File: config.mk
export PLATFORM = asap7
export DESIGN_NAME = fluorescence_uart_reporter
export DESIGN_NICKNAME = d
export VERILOG_FILES = /design/src/rtl/fluorescence_uart_reporter.sv
export SDC_FILE = /design/constraint.sdc
export NUM_CORES = 1
export LEC_CHECK = 0
export BUFFER_PORTS_ARGS = -buffer_cell BUFx4_ASAP7_75t_R
export CAP_MARGIN = 20
export CORE_AREA = 1.2 1.2 25.3 25.5
export CORNER = TC
export CTS_BUF_LIST = BUFx4_ASAP7_75t_R
export DETAILED_ROUTE_END_ITERATION = 6
export DIE_AREA = 0 0 26.5 26.7
export PLACE_DENSITY_LB_ADDON = 0.3
export SLEW_MARGIN = 15
export SYNTH_ARGS = -nofsm -noshare
export SYNTH_HDL_FRONTEND = slang
export SYNTH_SLANG_ARGS = --single-unit
File: constraint.sdc
# times in ps, capacitances in fF
create_clock -name clock_50_mhz -period 861 [get_ports clock_50_mhz]
set_clock_uncertainty 20 [all_clocks]
set_input_delay 172.2 -clock clock_50_mhz [delete_from_list [all_inputs] [get_ports clock_50_mhz]]
set_output_delay 172.2 -clock clock_50_mhz [all_outputs]
set_load 5 [all_outputs]
File: src/rtl/fluorescence_uart_reporter.sv
// fluorescence_uart_reporter
// Captures integration results into a one-deep pending slot and sends each one
// as a 15-byte checksummed packet over a UART 8N1 line:
//   A5, seq, result[31:0] BE, add_count[31:0] BE, subtract_count[31:0] BE, checksum
// The checksum is the sum of bytes 1..13 modulo 256. The sync byte is not included.
// Results that arrive while the slot is occupied are dropped.
// A saturating overrun counter records how many were dropped.
module fluorescence_uart_reporter #(
    parameter int CLKS_PER_BIT = 434
) (
    input  logic        clock_50_mhz,
    input  logic        reset,
    input  logic        result_valid,
    input  logic [31:0] result,
    input  logic [31:0] add_count,
    input  logic [31:0] subtract_count,
    output logic        uart_tx,
    output logic        busy,
    output logic [7:0]  overrun_count
);
    localparam int            CW        = (CLKS_PER_BIT > 1) ? $clog2(CLKS_PER_BIT) : 1;
    localparam logic [CW-1:0] BAUD_LAST = CW'(CLKS_PER_BIT - 1);
    localparam logic [7:0]    SYNC_BYTE = 8'hA5;
    localparam logic [3:0]    LAST_BYTE = 4'd14;

    typedef enum logic [1:0] {
        ST_IDLE  = 2'd0,
        ST_START = 2'd1,
        ST_DATA  = 2'd2,
        ST_STOP  = 2'd3
    } state_t;

    state_t        state_q;
    logic [CW-1:0] baud_q;
    logic [2:0]    bit_idx_q;
    logic [3:0]    byte_idx_q;
    logic          pend_full_q;
    logic [95:0]   pend_data_q;
    logic [95:0]   snap_q;
    logic [7:0]    seq_q;
    logic [7:0]    overrun_q;
    logic          tx_q;
    logic          busy_q;

    logic          bit_end_s;
    logic          pkt_end_s;
    logic          drain_s;
    logic          accept_s;
    logic          overrun_s;
    logic          pend_full_d;
    logic          idle_d;
    logic          busy_d;
    logic [95:0]   in_data_s;
    logic [119:0]  frame_s;
    logic [6:0]    byte_base_s;
    logic [7:0]    cur_byte_s;
    logic [2:0]    next_bit_s;

    // Modulo-256 sum of the sequence byte and the twelve payload bytes.
    function automatic logic [7:0] frame_checksum(input logic [7:0] seq, input logic [95:0] data);
        logic [7:0] sum;
        sum = seq;
        for (int i = 0; i < 12; i++) begin
            sum = sum + data[i*8 +: 8];
        end
        return sum;
    endfunction

    // Slot arbitration, current frame byte selection and next-cycle busy.
    always_comb begin
        in_data_s = {result, add_count, subtract_count};
        bit_end_s = (baud_q == BAUD_LAST);
        pkt_end_s = (state_q == ST_STOP) && bit_end_s && (byte_idx_q == LAST_BYTE);
        // The slot is drained on the edge where a packet is started from it.
        if ((state_q == ST_IDLE) || pkt_end_s) begin
            drain_s = pend_full_q;
        end else begin
            drain_s = 1'b0;
        end
        accept_s  = result_valid && (!pend_full_q || drain_s);
        overrun_s = result_valid && pend_full_q && !drain_s;
        if (accept_s) begin
            pend_full_d = 1'b1;
        end else if (drain_s) begin
            pend_full_d = 1'b0;
        end else begin
            pend_full_d = pend_full_q;
        end
        idle_d = ((state_q == ST_IDLE) || pkt_end_s) && !pend_full_q;
        busy_d = !idle_d || pend_full_d;
        // seq_q is stable for the whole packet, so it is used directly as the snapshot seq.
        frame_s     = {SYNC_BYTE, seq_q, snap_q, frame_checksum(seq_q, snap_q)};
        byte_base_s = 7'd119 - {byte_idx_q, 3'b000};
        cur_byte_s  = frame_s[byte_base_s -: 8];
        next_bit_s  = bit_idx_q + 3'd1;
    end

    // Pending slot, overrun counter and UART transmit FSM with registered line and busy.
    always_ff @(posedge clock_50_mhz) begin
        if (reset) begin
            state_q     <= ST_IDLE;
            baud_q      <= '0;
            bit_idx_q   <= 3'd0;
            byte_idx_q  <= 4'd0;
            pend_full_q <= 1'b0;
            pend_data_q <= 96'd0;
            snap_q      <= 96'd0;
            seq_q       <= 8'd0;
            overrun_q   <= 8'd0;
            tx_q        <= 1'b1;
            busy_q      <= 1'b0;
        end else begin
            pend_full_q <= pend_full_d;
            busy_q      <= busy_d;
            if (accept_s) begin
                pend_data_q <= in_data_s;
            end
            if (overrun_s && (overrun_q != 8'hFF)) begin
                overrun_q <= overrun_q + 8'd1;
            end

            case (state_q)
                ST_IDLE: begin
                    tx_q <= 1'b1;
                    if (pend_full_q) begin
                        state_q    <= ST_START;
                        snap_q     <= pend_data_q;
                        byte_idx_q <= 4'd0;
                        baud_q     <= '0;
                        tx_q       <= 1'b0;
                    end
                end
                ST_START: begin
                    if (bit_end_s) begin
                        state_q   <= ST_DATA;
                        baud_q    <= '0;
                        bit_idx_q <= 3'd0;
                        tx_q      <= cur_byte_s[0];
                    end else begin
                        baud_q <= baud_q + 1'b1;
                    end
                end
                ST_DATA: begin
                    if (bit_end_s) begin
                        baud_q <= '0;
                        if (bit_idx_q == 3'd7) begin
                            state_q <= ST_STOP;
                            tx_q    <= 1'b1;
                        end else begin
                            bit_idx_q <= next_bit_s;
                            tx_q      <= cur_byte_s[next_bit_s];
                        end
                    end else begin
                        baud_q <= baud_q + 1'b1;
                    end
                end
                ST_STOP: begin
                    if (bit_end_s) begin
                        baud_q <= '0;
                        if (byte_idx_q == LAST_BYTE) begin
                            seq_q <= seq_q + 8'd1;
                            if (pend_full_q) begin
                                // Back-to-back packet: no idle bit between packets.
                                state_q    <= ST_START;
                                snap_q     <= pend_data_q;
                                byte_idx_q <= 4'd0;
                                tx_q       <= 1'b0;
                            end else begin
                                state_q <= ST_IDLE;
                                tx_q    <= 1'b1;
                            end
                        end else begin
                            state_q    <= ST_START;
                            byte_idx_q <= byte_idx_q + 4'd1;
                            tx_q       <= 1'b0;
                        end
                    end else begin
                        baud_q <= baud_q + 1'b1;
                    end
                end
                default: begin
                    state_q <= ST_IDLE;
                    tx_q    <= 1'b1;
                end
            endcase
        end
    end

    assign uart_tx       = tx_q;
    assign busy          = busy_q;
    assign overrun_count = overrun_q;

endmodule

==> flow_summary.json, run 1 <==
{
  "status": "finished, final reports clean",
  "cts_buffer_depth": 3,
  "grt_pass1_wl_um": 6238,
  "gp_congestion": 0.5637,
  "m3_length_um": 2050,
  "place_hpwl_um": 2983,
  "dr.pass1.iters": 4,
  "wirelength_um": 4144,
  "cp-end-kind": "flop",
  "synth_cell_types": 38,
  "worstPathRequired_ps": 933,
  "whs_ps": 51.22,
  "num_vias": 11970,
  "wl_m4_um": 300,
  "hold_path_depth": 2,
  "grt_pass1_vias": 11180,
  "layout_commonest_cell": "NAND2x1",
  "synth_flop_cell": "DFFHQNx1",
  "nets": 1591,
  "die_area_um2": 707.6,
  "worstPathMaxFanout": 3,
  "antenna_left": 0,
  "cts_setup_buffers": 0,
  "grt.busiest_layer": "M2",
  "grt_max_degree": 128,
  "cts_hold_buf": 0,
  "yosysWarnings": 1,
  "hold_path.startpoint": "overrun_count[7]",
  "netlist_instances": 1351,
  "crit_path_start": "snap_q[10]",
  "io_buffer_count": 108,
  "leakage_nw": 170.2,
  "reg2reg_depth": 21,
  "cts.repair.resized": 0,
  "start_util": 0.3071,
  "synth_nets": 1519,
  "r2r_slack_ps": 64,
  "drt-m2-wl_um": 1668,
  "crit-reg2reg-capture": "uart_tx",
  "vdd.ir_drop.worst_v": 0.006315,
  "rsz0062_at_grt": "no",
  "maxSlewViolCount": 0,
  "core_area_um2": 577.4,
  "grt_util_m3": 0.1420,
  "rows": 89,
  "cap_violations": 0,
  "design_power_total_mw": 1.799,
  "finalSetupViolCount": 0,
  "cp.arrival_ps": 869,
  "ctsHtreeMaxLevel": 2,
  "period_needed_ps": 797.3,
  "clock_sinks": 229,
  "die-height_um": 26.70,
  "fill_cells": 2711,
  "synth-seq-cells": 229,
  "viasPerCell": 7.359,
  "hold_violations": 0,
  "io_pins": 109,
  "wl_per_cell_um": 2.547,
  "die_w_um": 26.50,
  "cts_tree": "done",
  "worstMarginPinSlew_ps": 232.4,
  "route.detailed.drc": 0,
  "antennaDiodeCount": 0,
  "fin_crit_sh": 0.9260,
  "grt_util_m2": 0.1589,
  "criticalPathCategory": "reg2reg",
  "drt_first_iter_violations": 342,
  "synth_area_um2": 177.4,
  "synth.avg_cell_area_um2": 0.1313,
  "r2r_start": "snap_q[10]",
  "final_util": 0.3381,
  "power.density_mw_per_mm2": 9214,
  "drive_gt1_frac": 0.3671,
  "slew_headroom": 0.2739,
  "overflow": 0,
  "syn_to_final_growth_pct": 10.10,
  "clk_latency_ps": 100,
  "final_cell_mix": "NAND2x1 (253), DFFHQNx1 (228), OA211x2 (224)",
  "m4_usage": 0.02199,
  "hold_path_class": "reg2reg",
  "ys_seq_area_frac": 0.3765,
  "clkSlewWorstSetupHoldPaths_ps": 18,
  "hold_path_end": "overrun_count[7]",
  "grtUsageTotal": 0.06978,
  "fmax_mhz": 1254,
  "cts_inserted_buffers": 43,
  "cts_root_buf": "BUFx4",
  "async_flop_share": 0,
  "fin_setup_tns_ps": 0,
  "startpoint_type": "flop"
}
worst max-delay path: stages (launching register included):
cell      delay [ps]
DFFHQNx1          56
INVx1             23
FAx1              69
FAx1              85
FAx1              58
INVx1             20
FAx1              43
INVx1             18
FAx1              68
NOR3x1            28
NAND2x1           21
INVx1             18
FAx1              36
MAJx2             38
MAJx2             24
XNOR2x2           35
AND4x1            18
INVx1              8
AND5x1            40
AO21x1            23
OAI21x1           11
AO221x1           28
state kept, by name, indices dropped and copies added, names as in the netlist:
signal	flops
pend_data_q	96
snap_q	96
baud_q	9
overrun_count	8
seq_q	8
byte_idx_q	4
bit_idx_q	3
state_q	2
busy	1
pend_full_q	1
uart_tx	1
kinds of logic (layout without fill, tap and decap cells):
family | Yosys count | count (layout) | share of synthesized area
fa+ha+maj | 74 | 74 | 0.08311
xor+xnor | 47 | 47 | 0.04250
simple gates | 385 | 385 | 0.1934
compound gates | 342 | 342 | 0.2207
flops | 229 | 229 | 0.3765
buf+inv | 274 | 372 | 0.08377
worst max-delay path by stage:
stage,end
2_1_floorplan,uart_tx
3_3_place_gp,uart_tx
3_5_place_dp,uart_tx
4_1_cts,uart_tx
5_1_grt,uart_tx
6_report,uart_tx
metrics by stage:
| step | area (um2) | worst slack [ps] | instances |
|---|---|---|---|
| final | 195.3 | 63.73 | 1627 |
| after global routing | 195.3 | 40.41 | 1627 |
| after CTS | 194.8 | 72.60 | 1626 |
| after detailed placement | 188.1 | 72.44 | 1555 |
| after global placement | 188.1 | 82.80 | 1555 |
| after floorplan | 177.4 | 115.1 | 1351 |
routing by layer:
metal	part of all wire	up-vias
M7	0	-
M6	0	0
M2	0.40	6769
M4	0.072	141
M3	0.49	532
M1	-	4531
M5	0.030	0
report_power, final:
part	leakage, nW	internal, mW	switching (mW)	total, mW
logic	111	0.533	0.565	1.10
registers	51.5	0.408	0.0475	0.456
clock network	7.68	0.125	0.120	0.245
area by class of cell:
| type | instances | area [um2] | share of cell area |
|---|---|---|---|
| well taps | 178 | 5.190 | 0.02658 |
| clock inverters | 12 | 0.7144 | 0.003659 |
| multi-input cells | 848 | 95.75 | 0.4904 |
| repair buffers | 122 | 12.89 | 0.06601 |
| inverters | 179 | 7.902 | 0.04047 |
| clock buffers | 59 | 6.022 | 0.03084 |
| flip-flops and latches | 229 | 66.79 | 0.3421 |
cell usage after synthesis (all sizes together) (5+ instances only):
master  instances  area (um2)
NAND2         253       22.13
DFFHQN        229       66.78
OA211         224       26.13
INV           179       7.859
BUF            95       6.998
FA             69       14.08
AO21           47       4.112
XNOR2          38       6.094
OR3            27       2.362
AND3           25       2.187
AND2           22       1.983
NOR2           20       1.750
OA21           18       1.837
OAI21          15       1.750
OR2            13       1.137
AOI21          10       1.166
OR4            10       1.021
XOR2            9       1.443
AND4            7      0.7144
AO221           5      0.7290
AO22            5      0.6561
AO32            5      0.5832
MAJ             5      0.6561
Power figures use the tool's default switching activity.
==> run 2: changes to the inputs <==
==> constraint.sdc (replaced) <==
# times in ps, capacitances in fF
create_clock -name clock_50_mhz -period 861 [get_ports clock_50_mhz]
set_clock_uncertainty 20 [all_clocks]
set_input_delay 43.05 -clock clock_50_mhz [delete_from_list [all_inputs] [get_ports clock_50_mhz]]
set_output_delay 43.05 -clock clock_50_mhz [all_outputs]
set_load 5 [all_outputs]
==> flow_summary.json, run 2 (synthesized netlist as in run 1, its figures left out) <==
{
  "fin_setup_tns_ps": 0,
  "worstPathMaxFanout": 3,
  "maxSlewViolCount": 0,
  "m4_usage": 0.01873,
  "clkSlewWorstSetupHoldPaths_ps": 18,
  "place_inst": 1555,
  "grtUsageTotal": 0.07237,
  "layout_commonest_cell": "BUFx2",
  "die_w_um": 26.50,
  "gp_congestion": 0.5713,
  "cp-endpoint": "uart_tx",
  "cts.repair.resized": 0,
  "viasPerCell": 6.776,
  "place_hpwl_um": 2975,
  "slew_headroom": 0.1339,
  "start_util": 0.3071,
  "route.detailed.drc": 0,
  "r2r_start": "snap_q[10]",
  "leakage_nw": 192.0,
  "ctsHtreeMaxLevel": 2,
  "startpoint_type": "flop",
  "wirelength_um": 4264,
  "fin_crit_sh": 0.9257,
  "rows": 89,
  "final_cell_mix": "BUFx2 (293), NAND2x1 (253), DFFHQNx1 (228)",
  "cap_violations": 0,
  "die_area_um2": 707.6,
  "nets": 1883,
  "period_needed_ps": 797.0,
  "clk_latency_ps": 98,
  "fmax_mhz": 1255,
  "worstMarginPinSlew_ps": 277.2,
  "grt.busiest_layer": "M2",
  "status": "finished, final reports clean",
  "grt_util_m2": 0.1639,
  "wl_per_cell_um": 2.220,
  "io_pins": 109,
  "syn_to_final_growth_pct": 22.14,
  "drive_gt1_frac": 0.4739,
  "rsz0062_at_grt": "no",
  "cp.arrival_ps": 870,
  "reg_top3": "pend_data_q: 96 flops, snap_q: 96 flops, baud_q: 9 flops",
  "die-height_um": 26.70,
  "final_cells": 1921,
  "io_buffer_count": 108,
  "finalSetupViolCount": 0,
  "overflow": 0,
  "num_vias": 13020,
  "cts_hold_buf": 293,
  "whs_ps": 7.750,
  "grt_util_m3": 0.1510,
  "cts_root_buf": "BUFx4",
  "vdd.ir_drop.worst_v": 0.005786,
  "grt_pass1_wl_um": 6567,
  "grt_pass1_vias": 12510,
  "dr.pass1.iters": 4,
  "hold_path_class": "in2reg",
  "crit-reg2reg-capture": "uart_tx",
  "reg2reg_depth": 21,
  "cts_inserted_buffers": 43,
  "final_util": 0.3751,
  "hold_path.startpoint": "reset",
  "grt_max_degree": 131,
  "crit_path_start": "snap_q[10]",
  "r2r_slack_ps": 64,
  "drt_first_iter_violations": 307,
  "cts_setup_buffers": 0,
  "criticalPathCategory": "reg2reg",
  "antenna_left": 0,
  "hold_violations": 0,
  "antennaDiodeCount": 0,
  "worstPathRequired_ps": 934,
  "power.density_mw_per_mm2": 8505,
  "cts_buffer_depth": 3,
  "core_area_um2": 577.4,
  "clock_sinks": 229,
  "cts_tree": "done",
  "cp-end-kind": "flop"
}
## run 2: cell count changes in the layout (fill, tap and decap cells not counted)
| cell | change |
|---|---|
| BUFx3 | -1 |
| BUFx4 | +6 |
| BUFx6f | +1 |
| INVx2 | -4 |
| BUFx24 | -1 |
| BUFx2 | +293 |
## run 2: layer usage
metal,wire length (um),up-vias
M7,0,-
M6,0,0
M5,132,0
M4,255,122
M3,2138,506
M2,1737,7270
M1,-,5119
## run 2: worst min path at each step
stage	to	cells past startpoint
floorplan	pend_full_q	1
global placement	overrun_count[7]	2
CTS	pend_full_q	5
global route	pend_full_q	5
finish	overrun_count[4]	4
detailed placement	overrun_count[7]	2
## run 2: stage by stage
stage | power, mW | setup WS, ps | instance area (um2)
4_1_cts | 1.844 | 66.03 | 216.6
6_report | 1.842 | 64.01 | 216.6
3_5_place_dp | 1.561 | 71.00 | 188.1
2_1_floorplan | 1.433 | 115.1 | 177.4
3_3_place_gp | 1.554 | 85.10 | 188.1
5_1_grt | 1.915 | 25.03 | 216.6
## run 2: worst max-delay path: stages (launching register included)
cell	delay, ps
DFFHQNx1	56
INVx1	23
FAx1	71
FAx1	83
FAx1	57
INVx1	20
FAx1	43
INVx1	18
FAx1	69
NOR3x1	29
NAND2x1	22
INVx1	19
FAx1	37
MAJx2	38
MAJx2	24
XNOR2x2	35
AND4x1	17
INVx1	8
AND5x1	40
AO21x1	23
OAI21x1	11
AO221x1	29
## run 2: cell type report
type                       instances  area, um2
clock inverter                     8     0.4811
tap                              178      5.190
clock buffer                      65      6.634
inverter                         179      7.902
timing repair buffer             414      33.87
fill                            2873      360.8
multi-input combinational        848      95.75
sequential                       229      66.79
## run 2: report_power, final
part | switching (mW) | total, mW | internal [mW]
sequential | 0.0476 | 0.456 | 0.408
combinational | 0.574 | 1.13 | 0.558
clock | 0.119 | 0.255 | 0.136
==> run 3: changes to the inputs <==
- CELL_PAD_IN_SITES_DETAIL_PLACEMENT: not set -> 2
- CELL_PAD_IN_SITES_GLOBAL_PLACEMENT: not set -> 2
==> flow_summary.json, run 3 (synthesized netlist as in run 1, its figures left out) <==
{
  "status": "finished, final reports clean",
  "worst-path-buf-inv": 5,
  "antenna_left": 0,
  "placed_cell_area_um2": 188.1,
  "vdd.ir_drop.worst_v": 0.005402,
  "hold_path_class": "in2reg",
  "crit-reg2reg-capture": "uart_tx",
  "cpPeakStageDelay_ps": 81,
  "rsz0062_at_grt": "no",
  "maxSlewViolCount": 0,
  "overflow": 0,
  "io_buffer_count": 108,
  "hold_path_end": "pend_data_q[42]",
  "grtUsageTotal": 0.08408,
  "power.density_mw_per_mm2": 8511,
  "final_cells": 1925,
  "die-height_um": 26.70,
  "start_util": 0.3071,
  "worstMarginPinSlew_ps": 220.3,
  "gp_congestion": 0.5400,
  "drive_gt1_frac": 0.4751,
  "r2r_slack_ps": 62,
  "period_needed_ps": 798.7,
  "cts_hold_buf": 293,
  "grt_max_degree": 109,
  "grt_pass1_vias": 13480,
  "cts_tree": "done",
  "cp-end-kind": "flop",
  "die_area_um2": 707.6,
  "whs_ps": 14.24,
  "setup_ws_ps": 62.34,
  "nets": 1886,
  "criticalPathCategory": "reg2reg",
  "worstPathRequired_ps": 935,
  "post-place-ws_ps": 62.25,
  "hold_path.startpoint": "add_count[10]",
  "clk_latency_ps": 100,
  "reg2reg_depth": 21,
  "crit_family": "adder cells",
  "cts_root_buf": "BUFx4",
  "cap_violations": 0,
  "place_inst": 1554,
  "fin_setup_tns_ps": 0,
  "cp.arrival_ps": 872,
  "reg_top3": "pend_data_q: 96 flops, snap_q: 96 flops, baud_q: 9 flops",
  "design_power_total_mw": 1.850,
  "clkSlewWorstSetupHoldPaths_ps": 18,
  "die_w_um": 26.50,
  "clock_sinks": 229,
  "final_cell_mix": "BUFx2 (295), NAND2x1 (253), DFFHQNx1 (228)",
  "slew_headroom": 0.3115,
  "syn_to_final_growth_pct": 22.53,
  "hold_violations": 0,
  "r2r_start": "snap_q[34]",
  "ctsHtreeMaxLevel": 2,
  "rows": 89,
  "final_util": 0.3763,
  "worstPathMaxFanout": 3,
  "leakage_nw": 192.9,
  "grt_pass1_wl_um": 7503,
  "dr.pass1.iters": 4,
  "fill_cells": 3411,
  "viasPerCell": 6.924,
  "fmax_mhz": 1252,
  "cts.repair.resized": 0,
  "finalSetupViolCount": 0,
  "wirelength_um": 4921,
  "cpMaxStageDelayCell": "FAx1",
  "hold_path_depth": 5,
  "layout_commonest_cell": "BUFx2",
  "route.detailed.drc": 0,
  "core_area_um2": 577.4,
  "place_hpwl_um": 3242,
  "path_cells": "INVx1 > FAx1 > FAx1 > FAx1 > INVx1 > FAx1 > INVx1 > FAx1 > NOR3x1 > NAND2x1 > INVx1 > FAx1 > MAJx2 > MAJx2 > XNOR2x2 > AND4x1 > INVx1 > AND5x1 > AO21x1 > OAI21x1 > AO221x1",
  "cts_buffer_depth": 3,
  "cts_setup_buffers": 0,
  "drt_first_iter_violations": 348,
  "cts_inserted_buffers": 44,
  "wl_per_cell_um": 2.556,
  "startpoint_type": "flop",
  "io_pins": 109,
  "antennaDiodeCount": 0,
  "num_vias": 13330,
  "fin_crit_sh": 0.9276,
  "design_area_um2": 217.3,
  "path_common_cell": "FAx1"
}
==> run 3: cell types whose count changed in the layout (fill, tap and decap cells not counted), sizes merged <==
cell	previous run	this run
BUF	479	483
==> run 3: worst max-delay path by stage <==
stage          endpoint  cells past startpoint  startpoint
3_3_place_gp    uart_tx                     19   snap_q[3]
2_1_floorplan   uart_tx                     21   snap_q[2]
6_report        uart_tx                     21  snap_q[34]
3_5_place_dp    uart_tx                     21  snap_q[10]
5_1_grt         uart_tx                     21  snap_q[10]
4_1_cts         uart_tx                     21  snap_q[10]
==> run 3: power breakdown <==
part	switching, mW	internal (mW)	leakage (nW)
clock network	0.122	0.140	8.43
logic	0.580	0.551	133
registers	0.0485	0.408	51.5
total	0.750	1.10	193
==> run 3: area by class of cell <==
| cell class | instances | area, um2 | share of cell area |
|---|---|---|---|
| well taps | 178 | 5.190 | 0.02388 |
| flip-flops and latches | 229 | 66.79 | 0.3073 |
| repair buffers | 416 | 34.37 | 0.1581 |
| inverters | 179 | 7.902 | 0.03636 |
| clock inverters | 8 | 0.4811 | 0.002214 |
| multi-input cells | 848 | 95.75 | 0.4406 |
| clock buffers | 67 | 6.838 | 0.03147 |
==> run 3: tightest hold or removal path: cells and delay by family <==
family | cells | cell delay (ps)
buffers and inverters | 4 | 75
AOI/OAI and AO/OA | 1 | 29
==> run 3: per-layer routing <==
metal	track usage	routed length [um]	vias to the layer above
M1	-	-	5125
M2	0.1853	1997	7631
M3	0.1813	2505	434
M4	0.01743	256	139
M5	0.02205	160	0
M6	0	0	0
M7	0	0	-
